`src/rtl/uart_tx_arbiter.sv`:
```
// Round-robin arbiter sharing one UART transmitter between NUM_REQ byte producers,
// with frame sequencing, inter-frame gap and deferred baud select. Optional: TX_TIMEOUT_EN.
module uart_tx_arbiter #(
  parameter int NUM_REQ        = 4,
  parameter int DATA_W         = 8,
  parameter int GAP_CYCLES     = 2,
  parameter int TIMEOUT_CYCLES = 16
) (
  input  logic                         clk,
  input  logic                         rstn,
  input  logic [NUM_REQ-1:0]           req_valid,
  input  logic [NUM_REQ*DATA_W-1:0]    req_data,
  output logic [NUM_REQ-1:0]           req_ready,
  input  logic [1:0]                   cfg_sel,
  input  logic                         cfg_sel_we,
  output logic [1:0]                   uart_sel,
  output logic                         uart_tx_start,
  output logic [DATA_W-1:0]            uart_tx_data,
  input  logic                         uart_tx_busy,
  output logic [$clog2(NUM_REQ)-1:0]   grant_id,
  output logic                         arb_busy,
  output logic                         timeout_err
);

  localparam int IdW    = $clog2(NUM_REQ);
  localparam int CntMax = (GAP_CYCLES > TIMEOUT_CYCLES) ? GAP_CYCLES : TIMEOUT_CYCLES;
  localparam int CntW   = (CntMax < 1) ? 1 : $clog2(CntMax + 1);

  typedef enum logic [2:0] {
    IDLE,
    LAUNCH,
    WAIT_BUSY,
    WAIT_DONE,
    GAP
  } state_t;

  state_t              state_q, state_d;
  logic [IdW-1:0]      grant_q, grant_d;
  logic [DATA_W-1:0]   data_q, data_d;
  logic [1:0]          sel_q, sel_d;
  logic [1:0]          pendSel_q, pendSel_d;
  logic                pendVld_q, pendVld_d;
  logic [CntW-1:0]     cnt_q, cnt_d;
  logic                found;
  logic [IdW-1:0]      winner;
  logic [DATA_W-1:0]   winData;

  // Search starts one past the last grant so every waiting requester gets a turn.
  always_comb begin
    found   = 1'b0;
    winner  = grant_q;
    winData = '0;
    for (int k = 1; k <= NUM_REQ; k++) begin
      if (!found && req_valid[(int'(grant_q) + k) % NUM_REQ]) begin
        found   = 1'b1;
        winner  = IdW'((int'(grant_q) + k) % NUM_REQ);
        winData = req_data[((int'(grant_q) + k) % NUM_REQ) * DATA_W +: DATA_W];
      end
    end
  end

`ifdef TX_TIMEOUT_EN
  logic toErr_q, toErr_d;
`endif

  always_comb begin
    state_d       = state_q;
    grant_d       = grant_q;
    data_d        = data_q;
    sel_d         = sel_q;
    pendSel_d     = pendSel_q;
    pendVld_d     = pendVld_q;
    cnt_d         = '0;
    req_ready     = '0;
    uart_tx_start = 1'b0;
`ifdef TX_TIMEOUT_EN
    toErr_d       = 1'b0;
`endif
    case (state_q)
      IDLE: begin
        // A same-cycle cfg write also holds off the grant so the new baud lands first.
        if (pendVld_q) begin
          sel_d     = pendSel_q;
          pendVld_d = 1'b0;
        end else if (!cfg_sel_we && found) begin
          grant_d = winner;
          data_d  = winData;
          state_d = LAUNCH;
        end
      end
      LAUNCH: begin
        req_ready[grant_q] = 1'b1;
        uart_tx_start      = 1'b1;
        state_d            = WAIT_BUSY;
      end
      WAIT_BUSY: begin
        uart_tx_start = 1'b1;
        if (uart_tx_busy) begin
          state_d = WAIT_DONE;
`ifdef TX_TIMEOUT_EN
        end else if (cnt_q == CntW'(TIMEOUT_CYCLES - 1)) begin
          toErr_d = 1'b1;
          state_d = (GAP_CYCLES == 0) ? IDLE : GAP;
        end else begin
          cnt_d = cnt_q + 1'b1;
`endif
        end
      end
      WAIT_DONE: begin
        if (!uart_tx_busy) begin
          state_d = (GAP_CYCLES == 0) ? IDLE : GAP;
        end
      end
      GAP: begin
        if (cnt_q == CntW'(GAP_CYCLES - 1)) begin
          state_d = IDLE;
        end else begin
          cnt_d = cnt_q + 1'b1;
        end
      end
      default: state_d = IDLE;
    endcase
    if (cfg_sel_we) begin
      pendSel_d = cfg_sel;
      pendVld_d = 1'b1;
    end
  end

  always_ff @(posedge clk or negedge rstn) begin
    if (!rstn) begin
      state_q   <= IDLE;
      grant_q   <= '0;
      data_q    <= '0;
      sel_q     <= '0;
      pendSel_q <= '0;
      pendVld_q <= 1'b0;
      cnt_q     <= '0;
    end else begin
      state_q   <= state_d;
      grant_q   <= grant_d;
      data_q    <= data_d;
      sel_q     <= sel_d;
      pendSel_q <= pendSel_d;
      pendVld_q <= pendVld_d;
      cnt_q     <= cnt_d;
    end
  end

`ifdef TX_TIMEOUT_EN
  always_ff @(posedge clk or negedge rstn) begin
    if (!rstn) begin
      toErr_q <= 1'b0;
    end else begin
      toErr_q <= toErr_d;
    end
  end

  assign timeout_err = toErr_q;
`else
  assign timeout_err = 1'b0;
`endif

  assign uart_sel     = sel_q;
  assign uart_tx_data = data_q;
  assign grant_id     = grant_q;
  assign arb_busy     = (state_q != IDLE);

endmodule

```
`config.mk`:
```
export PLATFORM = asap7
export DESIGN_NAME = uart_tx_arbiter
export DESIGN_NICKNAME = d
export VERILOG_FILES = /design/src/rtl/uart_tx_arbiter.sv
export SDC_FILE = /design/constraint.sdc
export NUM_CORES = 1
export LEC_CHECK = 0
export BUFFER_PORTS_ARGS = -buffer_cell BUFx2_ASAP7_75t_R
export CAP_MARGIN = 20
export CORE_MARGIN = 2
export CORE_UTILIZATION = 56
export CORNER = BC
export CTS_CLUSTER_DIAMETER = 25
export DETAILED_ROUTE_END_ITERATION = 8
export PLACE_DENSITY = 0.88
export SLEW_MARGIN = 20
export SYNTH_ARGS = -nofsm -noshare
export SYNTH_HDL_FRONTEND = slang
export SYNTH_SLANG_ARGS = --single-unit
export TNS_END_PERCENT = 30
```
`constraint.sdc`:
```
# times in ps, capacitances in fF
create_clock -name clk -period 240 [get_ports clk]
set_clock_uncertainty 15 [all_clocks]
set_input_delay 48 -clock clk [delete_from_list [all_inputs] [get_ports clk]]
set_output_delay 48 -clock clk [all_outputs]
set_load 2 [all_outputs]
```
# After elaboration in Yosys (flattened, before gate mapping)
# Index checks and enable logic that the tools add are counted.
[word_totals] output_inout_bits=19 elab_cells=97 regBits=23 in_bits=42
[classes] n_reduce_logical=22 shifts=4 muxes=38 order_cmp=6 bitwise_logic=5 eq_ne=10 addsub=5
[op_table] op="32-bit by 6-bit indexed part select with 8-bit output" n=4
[op_table] op="8-bit two-way mux" n=4
[op_table] op="3-bit by 4-bit < comparator with 1-bit output (second input constant)" n=4
[op_table] op="1-bit two-way mux" n=16
[op_table] op="3-bit two-way mux" n=5
[op_table] op="3-bit case mux with 5 select lines" n=1
[op_table] op="5-bit two-way mux" n=2
[op_table] op="2-bit != test (second input constant)" n=5
[op_table] op="2-bit OR reduction" n=5
[op_table] op="1-bit binary-select mux with 2-bit select" n=4
[op_table] op="2-bit two-way mux" n=4
[op_table] op="3-bit by 2-bit == test with 1-bit output (second input constant)" n=2
[op_table] op="5-bit by 1-bit adder with 5-bit output (second input constant)" n=1
[op_table] op="5-bit by 1-bit == test with 1-bit output (second input constant)" n=1
[op_table] op="1-bit logical AND" n=5
[op_table] op="5-bit AND reduction" n=1
[op_table] op="2-bit by 1-bit adder with 2-bit output (second input constant)" n=2
[op_table] op="2-bit adder (second input constant)" n=2
[op_table] op="1-bit AND (first input constant)" n=4
[op_table] op="1-bit zero test" n=4
[op_table] op="4-bit two-way mux" n=1
[op_table] op="4-bit AND reduction" n=1
[op_table] op="4-bit nonzero test" n=1
[op_table] op="3-bit by 1-bit == test with 1-bit output (second input constant)" n=1
[op_table] op="10 further kinds" n=10

# Logic depth before layout (Yosys ltp)
# Gate-level depths: netlist of run 1.
[depth] depth_word=20 depth_mapped=9 depth_no_buf=6

# Least setup slack after synthesis of run 1
# OpenSTA, ideal clock, no wires.
[synth_timing] path_kind="register -> register" start="reg state_q[0]" end="reg grant_q[0], in the netlist grant_id[0]" required_time_ps=209.7 setup_ps=15.3 arrival_time_ps=203.2 period_less_slack_ps=233.5 stages_incl_launch_ff=9 path_slack_ps=6.5 path_buffers=2 cell_sequence="DFFASRHQNx1 -> NAND2x2 -> OR2x2 -> BUFx6f -> OR3x1 -> BUFx6f -> AO221x2 -> AOI21x1 -> XNOR2x1"
[synth_between] elab_chain_len=2
[synth_lines] element="start, declared" line_no="37" text="state_t state_q, state_d;"
[synth_lines] element="start signal, assigned" line_no="139" text="state_q <= state_d;"
[synth_lines] element="3-bit zero test" line_no="79" text="case (state_q)"
[synth_lines] element="4-bit AND reduction (no source line)"
[synth_lines] element="end signal, assigned" line_no="140" text="grant_q <= grant_d;"
[synth_lines] element="end, declared" line_no="38" text="logic [IdW-1:0] grant_q, grant_d;"
# Every way passes these cells.
# A chain may end at the register's enable or synchronous reset.

# Final worst setup path of run 1
[layout_timing] start="reg state_q[0]" end="out req_ready[1]"
[layout_between] elab_chain_len=2
[layout_lines] element="3-bit by 1-bit == test with 1-bit output" line_no="79"
[layout_lines] element="4-bit two-way mux" line_no="79"
[layout_lines] element="end, declared" line_no="13" text="output logic [NUM_REQ-1:0] req_ready,"
# Every way passes these cells.

==> reports/qor.txt, run 1 <==
Status = complete, but fails checks
Failing checks = negative hold slack
Peak Freq = 4.29 GHz
Ant. Diodes = 0
Row Count = 29
Routed WL = 754 um
Most used DFF post-synth = DFFASRHQNx1
Post-CTS Hold Buffers = 0
Max clock buf depth = 2
Crit. End Element = primary output
IO Count = 61
Slew Viols, Final = 0
Seq cells post-synth = 23
CTS tree = built
YS warnings = 1
Critical path buffer and inverter count = 3
Fin cells = 444
Mapped cell area = 35.9 um2
Via-per-instance ratio = 6.68
Worst skew pair latency = 35 ps
Min-delay worst type = in2async
GRT Total Usage = 6.15%
Slew @ Worst Pin = 79.2 ps
Worst-path clk slew = 29 ps
CP max stage cell = DFFASRHQNx1
Vias in the first global route = 2726
Floorplan Core Area = 62.2 um2
CP max stage delay = 47 ps
Yosys top cell by area = DFFASRHQNx1
Final ANT Viol Nets = 0
Commonest cells in the netlist = AO21x1 (39), NAND2x1 (36), INVx1 (35), OA21x2 (33), DFFASRHQNx1 (23)
Power per cell area = 33400 nW/um2
Synthesized area per cell = 0.115 um2
Final HPWL DP = 627 um
Die area = 144 um2
WL/cell = 1.70 um
Total number of vias = 2967
Synth area leaders = DFFASRHQNx1 (24%), AO21x1 (9.5%), OA21x2 (9.4%)
First-pass GRT wire length = 1.25 mm
1st-pass router iterations = 3
Worst endpoint required time = 177 ps
Final Hold Viols = 1
Share of cells above drive strength 1 = 44.3%
Drc violations = 0
Final min period = 233 ps
CP Max Fanout = 5
Worst Path Class, Setup = reg2out
LEAKAGE = 23.8 nW
Crit share post-route = 97.2%
Chip height = 12.0 um
Largest net degree at the start of global routing = 53
Area grow syn2layout = 19.1%
Seq/Total Area, Yosys = 24.3%
CP Launch Type = register
Fraction of registers with async set/reset = 100%
Setup TNS = 0 ps
Die W = 12.0 um
CP top delay family = flip-flops
Port Buf Inserts = 59
Post-synth top area share = 24.3%
Max_cap viols = 0
Setup Viol. Count Final = 0
Sinks on Clock Net = 23
Yosys cell types = 37
Initial core utilization = 57.7%
Filler Cells Inserted = 340
H-Tree Depth = 1
Gr ovfl total = 0
Max-slew headroom = 75.2%
Root Buffer = BUFx2
Worst EP arrival = 170 ps
Worst path cell trace = BUFx3, INVx2, AND3x4, AND3x1, BUFx2
Drt initial violations = 103
Mapped Cells = 312
Count leader, synth = AO21x1
RePlAce Congestion = 0.594
Worst Hold Slack = -0.874 ps
VDD IR-drop max = 8050 uV
CTS Buf Count = 3
DP Cell Count = 437
RSZ-0062 raised after global routing = no
NumNets Final = 429
cells in the final DEF (no fill, tap or decap), types with 2 or more instances in the layout:
| cell type | n |
|---|---|
| XOR2x2 | 3 |
| DFFASRHQNx1 | 23 |
| AOI211x1 | 2 |
| INVx2 | 2 |
| AO32x1 | 2 |
| AOI21x1 | 6 |
| AO21x1 | 39 |
| OA211x2 | 18 |
| NAND2x1 | 36 |
| AND2x2 | 21 |
| INVx1 | 34 |
| OA222x2 | 8 |
| OA21x2 | 33 |
| BUFx3 | 10 |
| NOR2x1 | 16 |
| TIEHIx1 | 23 |
| OR3x1 | 5 |
| BUFx2 | 62 |
| AND3x1 | 10 |
| OR2x2 | 3 |
| AO221x1 | 2 |
| AOI22x1 | 9 |
| BUFx6f | 3 |
report_power, final:
| part | leakage [nW] | internal [mW] | switching [mW] | total, mW |
|---|---|---|---|---|
| sequential | 2.66 | 0.200 | 0.0403 | 0.241 |
| clock | 0.359 | 0.0454 | 0.0440 | 0.0894 |
| combinational | 20.8 | 0.565 | 0.532 | 1.10 |
state kept, by name, summed over array words and instances, names as in the netlist:
signal / flops
pendVld_q: 1
uart_tx_data: 8
cnt_q: 5
uart_sel: 2
grant_id: 2
state_q: 3
pendSel_q: 2
per-stage QoR:
stage	instance area (um2)	hold WS (ps)	setup slack [ps]	utilization (%)	power, mW
final	42.7	-0.874	6.81	68.8	1.43
after global routing	42.7	1.95	0.570	68.8	1.49
after CTS	42.5	3.79	3.92	68.3	1.42
after global placement	41.9	23.3	20.3	67.4	1.31
after floorplan	36.8	16.1	6.53	-	1.19
after detailed placement	41.9	23.6	17.4	67.4	1.32
metal layers:
layer  wire length [um]  GRT usage (%)  up-vias
M2                  275           13.5     1564
M4                   83           2.19       31
M3                  365           12.5      161
M5                   28           1.58        0
M6                    0              0        0
M1                    -              -     1211
M7                    0              0        -
repair_timing:
action | CTS | global route
gates resized for setup | 2 | 1
setup buffers | 1 | 2
endpoints found under the setup margin | 4 | 5
path summary, 6_finish.rpt:
check,start,cells past startpoint,slack [ps],end
setup / recovery,state_q[0],5,7,req_ready[1]
hold / removal,rstn,1,-0.9,uart_sel[1]
setup reg to reg,grant_id[0],8,14,uart_tx_data[1]
hold reg to reg,uart_tx_data[3],1,23,uart_tx_data[3]
max in group asynchronous,rstn,1,187,uart_sel[0]
min in group clk,cfg_sel[0],2,7,pendSel_q[0]
kinds of logic after synthesis:
kind of cell,Yosys count,share of synthesized area (%)
buffers and inverters,60,10.0
flip-flops,23,24.3
other,2,0.244
AO/OA/AOI/OAI,124,38.6
AND/OR/NAND/NOR,98,24.6
XOR/XNOR,5,2.28
final cells by class:
cell class              instances  area (um2)  area share (%)
repair buffers                 72        5.61            13.1
multi-input cells             227        23.6            55.2
flip-flops and latches         23        8.72            20.4
inverters                      36        1.60            3.75
tie cells                      24        1.05            2.46
well taps                      58        1.69            3.96
clock buffers                   4       0.452            1.06
Note: power is estimated with default switching activity, not from simulation.
==> run 2, diff against run 1 <==
--- a/config.mk
+++ b/config.mk
@@ -8,11 +8,12 @@
 export BUFFER_PORTS_ARGS = -buffer_cell BUFx2_ASAP7_75t_R
 export CAP_MARGIN = 20
 export CORE_MARGIN = 2
-export CORE_UTILIZATION = 56
+export CORE_UTILIZATION = 62
 export CORNER = BC
+export CTS_BUF_LIST = BUFx4_ASAP7_75t_R
 export CTS_CLUSTER_DIAMETER = 25
 export DETAILED_ROUTE_END_ITERATION = 8
-export PLACE_DENSITY = 0.88
+export PLACE_DENSITY = 0.95
 export SLEW_MARGIN = 20
 export SYNTH_ARGS = -nofsm -noshare
 export SYNTH_HDL_FRONTEND = slang
==> constraint.sdc (replaced) <==
# times in ps, capacitances in fF
create_clock -name clk -period 280 [get_ports clk]
set_clock_uncertainty 15 [all_clocks]
set_input_delay 56 -clock clk [delete_from_list [all_inputs] [get_ports clk]]
set_output_delay 56 -clock clk [all_outputs]
set_load 2 [all_outputs]
==> run 2 against run 1 <==
  * The flow now finishes without violations
  * Cell count down 2.3%
  * Hold slack better by 7.7 ps
  * First-iteration DRC count down 43%
  * Critical path type unchanged
  * Largest power group unchanged
==> reports/qor.txt, run 2 (same netlist as run 1, synthesis figures left out) <==
Status = finished clean
Min-delay worst type = in2async
FF-to-FF path depth = 7
Terminus of the critical flop-to-flop path = grant_id[0]
Drc violations = 0
CP Launch Point = state_q[0]
Area grow syn2layout = 16.5%
NumNets Final = 423
Row Count = 27
Max_cap viols = 0
Post-CTS Hold Buffers = 0
Chip height = 11.6 um
Max clock buf depth = 2
Crit path to = req_ready[0]
Most common cell after layout, fill and taps aside = BUFx2
CTS tree = built
Setup bufs post-CTS = 0
Crit. End Element = primary output
Gr ovfl total = 0
Seq pwr share = 18.6%
Floorplan Core Area = 54.7 um2
Slew @ Worst Pin = 95.7 ps
1st-pass router iterations = 3
Commonest non-fill, non-tap cells in the layout = BUFx2 (59), AO21x1 (39), NAND2x1 (36)
Routed WL = 755 um
RSZ-0062 raised after global routing = no
Largest net degree at the start of global routing = 60
Drt initial violations = 59
CP Launch Type = register
CP Max Fanout = 6
First-pass GRT wire length = 1.26 mm
Switching Fraction = 44.0%
Worst skew pair latency = 40 ps
Power per cell area = 28200 nW/um2
LEAKAGE = 23.0 nW
Final Hold Viols = 0
Total number of vias = 2949
M4 WL post-DR = 98 um
R2R setup slack = 52 ps
P_sw = 519 uW
Port Buf Inserts = 59
Share of cells above drive strength 1 = 42.9%
Worst Path Class, Setup = reg2out
DP Cell Count = 430
M3 wire length = 378 um
Largest register FFs = 8
Via-per-instance ratio = 6.79
Slew Viols, Final = 0
Fin cells = 434
Die area = 135 um2
Setup TNS = 0 ps
Combinational Power Share = 75.8%
Uppermost routed layer = M5
Final ANT Viol Nets = 0
H-Tree Depth = 1
Crit share post-route = 93.2%
Reg-to-Reg Start = grant_id[0]
Post-layout utilization of the core = 76.4%
Power Total = 1.18 mW
Worst endpoint required time = 209 ps
RePlAce Congestion = 0.571
GRT Total Usage = 6.80%
Ant. Diodes = 0
CTS Buf Count = 3
Peak Freq = 3.83 GHz
Setup Viol. Count Final = 0
Register area = 8.72 um2
Clock power frac = 5.6%
Root Buffer = BUFx4
WL/cell = 1.74 um
Initial core utilization = 65.6%
Internal power = 661 uW
VDD IR-drop max = 7340 uV
Final setup margin = 19.0 ps
Worst Setup Slack post-DPL = 50.4 ps
Die W = 11.6 um
Filler Cells Inserted = 279
Worst EP arrival = 190 ps
Wire length on M2 = 245 um
Worst-path clk slew = 19 ps
Vias in the first global route = 2803
Final HPWL DP = 640 um
Sinks on Clock Net = 23
Multi-input gate area in the final layout = 23.5 um2
Final min period = 261 ps
IO Count = 61
Max-slew headroom = 70.1%
Gates resized, CTS repair = 0
run 2: cell types whose count changed in the layout (fill, tap and decap cells not counted):
cell,change
BUFx2,-3
AND3x1,+1
BUFx4,+3
AND3x4,-1
BUFx3,-5
BUFx6f,-1
BUFx12,-1
INVx1,+1
run 2: through the flow:
stage               cell area [um2]  hold WS (ps)
floorplan                      36.8          22.2
global placement               41.5          23.3
detailed placement             41.5          23.7
CTS                            41.8          9.61
global route                   41.8          8.29
finish                         41.8          6.86
run 2: routing by layer:
layer  up-vias  global-route usage, %
M7           -                      0
M6           0                      0
M5           0                   2.05
M4          30                   2.79
M3         184                   14.5
M2        1537                   13.6
M1        1198                      -
run 2: final cells by class:
class / count / share of cell area (%)
flip-flops and latches: 23 / 20.9
inverters: 36 / 3.80
clock buffers: 3 / 0.732
multi-input cells: 227 / 56.2
clock inverters: 1 / 0.139
well taps: 54 / 3.77
repair buffers: 66 / 12.0
tie cells: 24 / 2.51
run 2: critical path, cell delays in order (launching register included):
cell	delay, ps
DFFASRHQNx1	63
INVx1	24
AND3x1	27
AND3x1	19
BUFx2	16
run 2: how the worst min path moves through the flow:
stage / start / endpoint / slack, ps / depth (start not counted)
CTS: rstn / state_q[0] / 10 / 1
global placement: uart_tx_data[6] / uart_tx_data[6] / 23 / 1
detailed placement: uart_tx_data[6] / uart_tx_data[6] / 24 / 1
finish: rstn / state_q[1] / 7 / 1
floorplan: uart_tx_data[0] / uart_tx_data[0] / 22 / 1
global route: rstn / state_q[1] / 8 / 1
run 2: power groups by stage:
stage	logic, mW	clock network, mW	registers [mW]
3_5_place_dp	0.894	0	0.223
3_3_place_gp	0.881	0	0.223
4_1_cts	0.894	0.0662	0.220
6_report	0.895	0.0655	0.220
5_1_grt	0.936	0.0700	0.223
2_1_floorplan	0.813	0	0.209
==> run 3, diff against run 2 <==
==> constraint.sdc (replaced) <==
# times in ps, capacitances in fF
create_clock -name clk -period 280 [get_ports clk]
set_clock_uncertainty 15 [all_clocks]
set_input_delay 0 -clock clk [delete_from_list [all_inputs] [get_ports clk]]
set_output_delay 0 -clock clk [all_outputs]
set_load 2 [all_outputs]
==> run 3 against run 2 <==
  * The flow now finishes with violations (negative hold slack)
  * Sequential share of layout area decreased by 1.8 points
  * Fmax is 1.3% higher
  * Clock power increased by 1%
  * Register-to-register slack got worse by 30 ps
  * Worst setup slack improved by 3.3 ps
  * Sequential power about the same
  * Via count grew 15%
  * Critical path type is now reg2reg
  * Largest cell class unchanged
  * Critical endpoint is now grant_id[0]
  * Clock-buffer cell count unchanged
  * Wire length rose by 19%
  * Power up 7.6%
  * Largest power group unchanged
==> reports/qor.txt, run 3 (same netlist as run 1, synthesis figures left out) <==
Status = complete, but fails checks
Failing checks = negative hold slack
Worst EP arrival = 272 ps
CP Max Fanout = 41
Area grow syn2layout = 27.3%
Ant. Diodes = 0
Routed WL = 896 um
Crit. End Element = register
Worst Hold Slack = -0.277 ps
Max-slew headroom = 76.1%
Worst skew pair latency = 40 ps
Final Hold Viols = 1
WL/cell = 1.84 um
Min-Delay Path Depth = 6
Root Buffer = BUFx4
Total number of vias = 3389
Slew @ Worst Pin = 76.5 ps
RePlAce Congestion = 0.550
Row Count = 27
Setup Viol. Count Final = 0
Die area = 135 um2
1st-pass router iterations = 4
Drc violations = 0
Floorplan Core Area = 54.7 um2
RSZ-0062 raised after global routing = no
Drt initial violations = 114
CTS tree = built
Terminus of the critical flop-to-flop path = grant_id[0]
Chip height = 11.6 um
VDD IR-drop max = 6690 uV
NumNets Final = 476
Fin cells = 487
Max_cap viols = 0
Filler Cells Inserted = 246
GRT Total Usage = 7.89%
Gr ovfl total = 0
Final ANT Viol Nets = 0
Peak Freq = 3.88 GHz
Slew Viols, Final = 0
Share of cells above drive strength 1 = 49.9%
Sinks on Clock Net = 23
Worst-path clk slew = 19 ps
Max clock buf depth = 2
Vias in the first global route = 3164
Reg-to-Reg Start = grant_id[0]
Largest net degree at the start of global routing = 60
Die W = 11.6 um
Setup TNS = 0 ps
R2R setup slack = 22 ps
Via-per-instance ratio = 6.96
Final HPWL DP = 653 um
DP Cell Count = 430
Largest register FFs = 8
Worst endpoint required time = 294 ps
Setup bufs post-CTS = 0
IO Count = 61
Power per cell area = 27800 nW/um2
LEAKAGE = 25.6 nW
Commonest non-fill, non-tap cells in the layout = BUFx2 (112), AO21x1 (39), NAND2x1 (36)
FF-to-FF path depth = 9
Worst Path Class, Setup = reg2reg
Gates resized, CTS repair = 0
Final min period = 258 ps
Min-delay worst type = in2reg
CP Launch Type = register
HP Start = req_data[31]
First-pass GRT wire length = 1.46 mm
Port Buf Inserts = 59
Most common cell after layout, fill and taps aside = BUFx2
Crit share post-route = 92.0%
CTS Buf Count = 3
H-Tree Depth = 1
Hold endpoint = uart_tx_data[7]
Initial core utilization = 65.6%
==> run 3: cell count changes in the layout (fill, tap and decap cells not counted) <==
cell and delta:
BUFx2 +53
==> run 3: power breakdown <==
group / internal (mW) / switching, mW / total (mW)
Clock: 0.0271 / 0.0392 / 0.0663
Combinational: 0.516 / 0.467 / 0.983
Sequential: 0.172 / 0.0492 / 0.221
Total: 0.716 / 0.555 / 1.27
==> run 3: metrics by stage <==
stage / utilization [%] / cell area [um2] / power (mW) / hold slack [ps] / setup WS, ps
2_1_floorplan: - / 36.8 / 1.02 / -31.9 / 46.5
3_3_place_gp: 75.8 / 41.5 / 1.10 / -2.76 / 56.0
3_5_place_dp: 75.8 / 41.5 / 1.12 / -2.69 / 53.5
4_1_cts: 83.5 / 45.7 / 1.25 / 0.0886 / 27.5
5_1_grt: 83.5 / 45.7 / 1.31 / 0.851 / 18.3
6_report: 83.5 / 45.7 / 1.27 / -0.277 / 22.3
==> run 3: critical path, cell delays in order (launching register included) <==
cell	delay (ps)
DFFASRHQNx1	51
BUFx6f	26
NOR2x1	22
AO21x1	18
AO32x1	21
AO221x2	30
AOI21x1	10
BUFx2	15
XNOR2x1	15
BUFx2	16
==> run 3: worst max-delay path by stage <==
stage | cells past startpoint | end | start
final | 9 | grant_id[0] | grant_id[0]
after global routing | 9 | grant_id[0] | grant_id[0]
after global placement | 7 | grant_id[0] | grant_id[0]
after floorplan | 8 | grant_id[0] | state_q[0]
after CTS | 9 | grant_id[0] | grant_id[0]
after detailed placement | 7 | grant_id[0] | grant_id[0]
==> run 3: cell type report <==
class,count,area (um2),share of cell area (%)
clock buffers,3,0.306,0.670
tie cells,24,1.05,2.30
multi-input cells,227,23.5,51.4
well taps,54,1.57,3.45
repair buffers,119,8.89,19.5
inverters,36,1.59,3.48
flip-flops and latches,23,8.72,19.1
clock inverters,1,0.0583,0.128
==> run 3: what timing repair did <==
action | CTS | global route
setup endpoints to repair | 0 | 0
hold buffers | 53 | 0
endpoints found under the hold margin | 39 | 0
==> run 3: layer usage <==
metal | share of wire (%) | vias up | global-route usage (%) | routed length, um
M4 | 13 | 38 | 2.82 | 118
M7 | 0 | - | 0 | 0
M6 | 0 | 0 | 0 | 0
M5 | 3.9 | 0 | 2.26 | 35
M2 | 30 | 1785 | 15.5 | 269
M3 | 53 | 262 | 17.4 | 472
M1 | - | 1304 | - | -
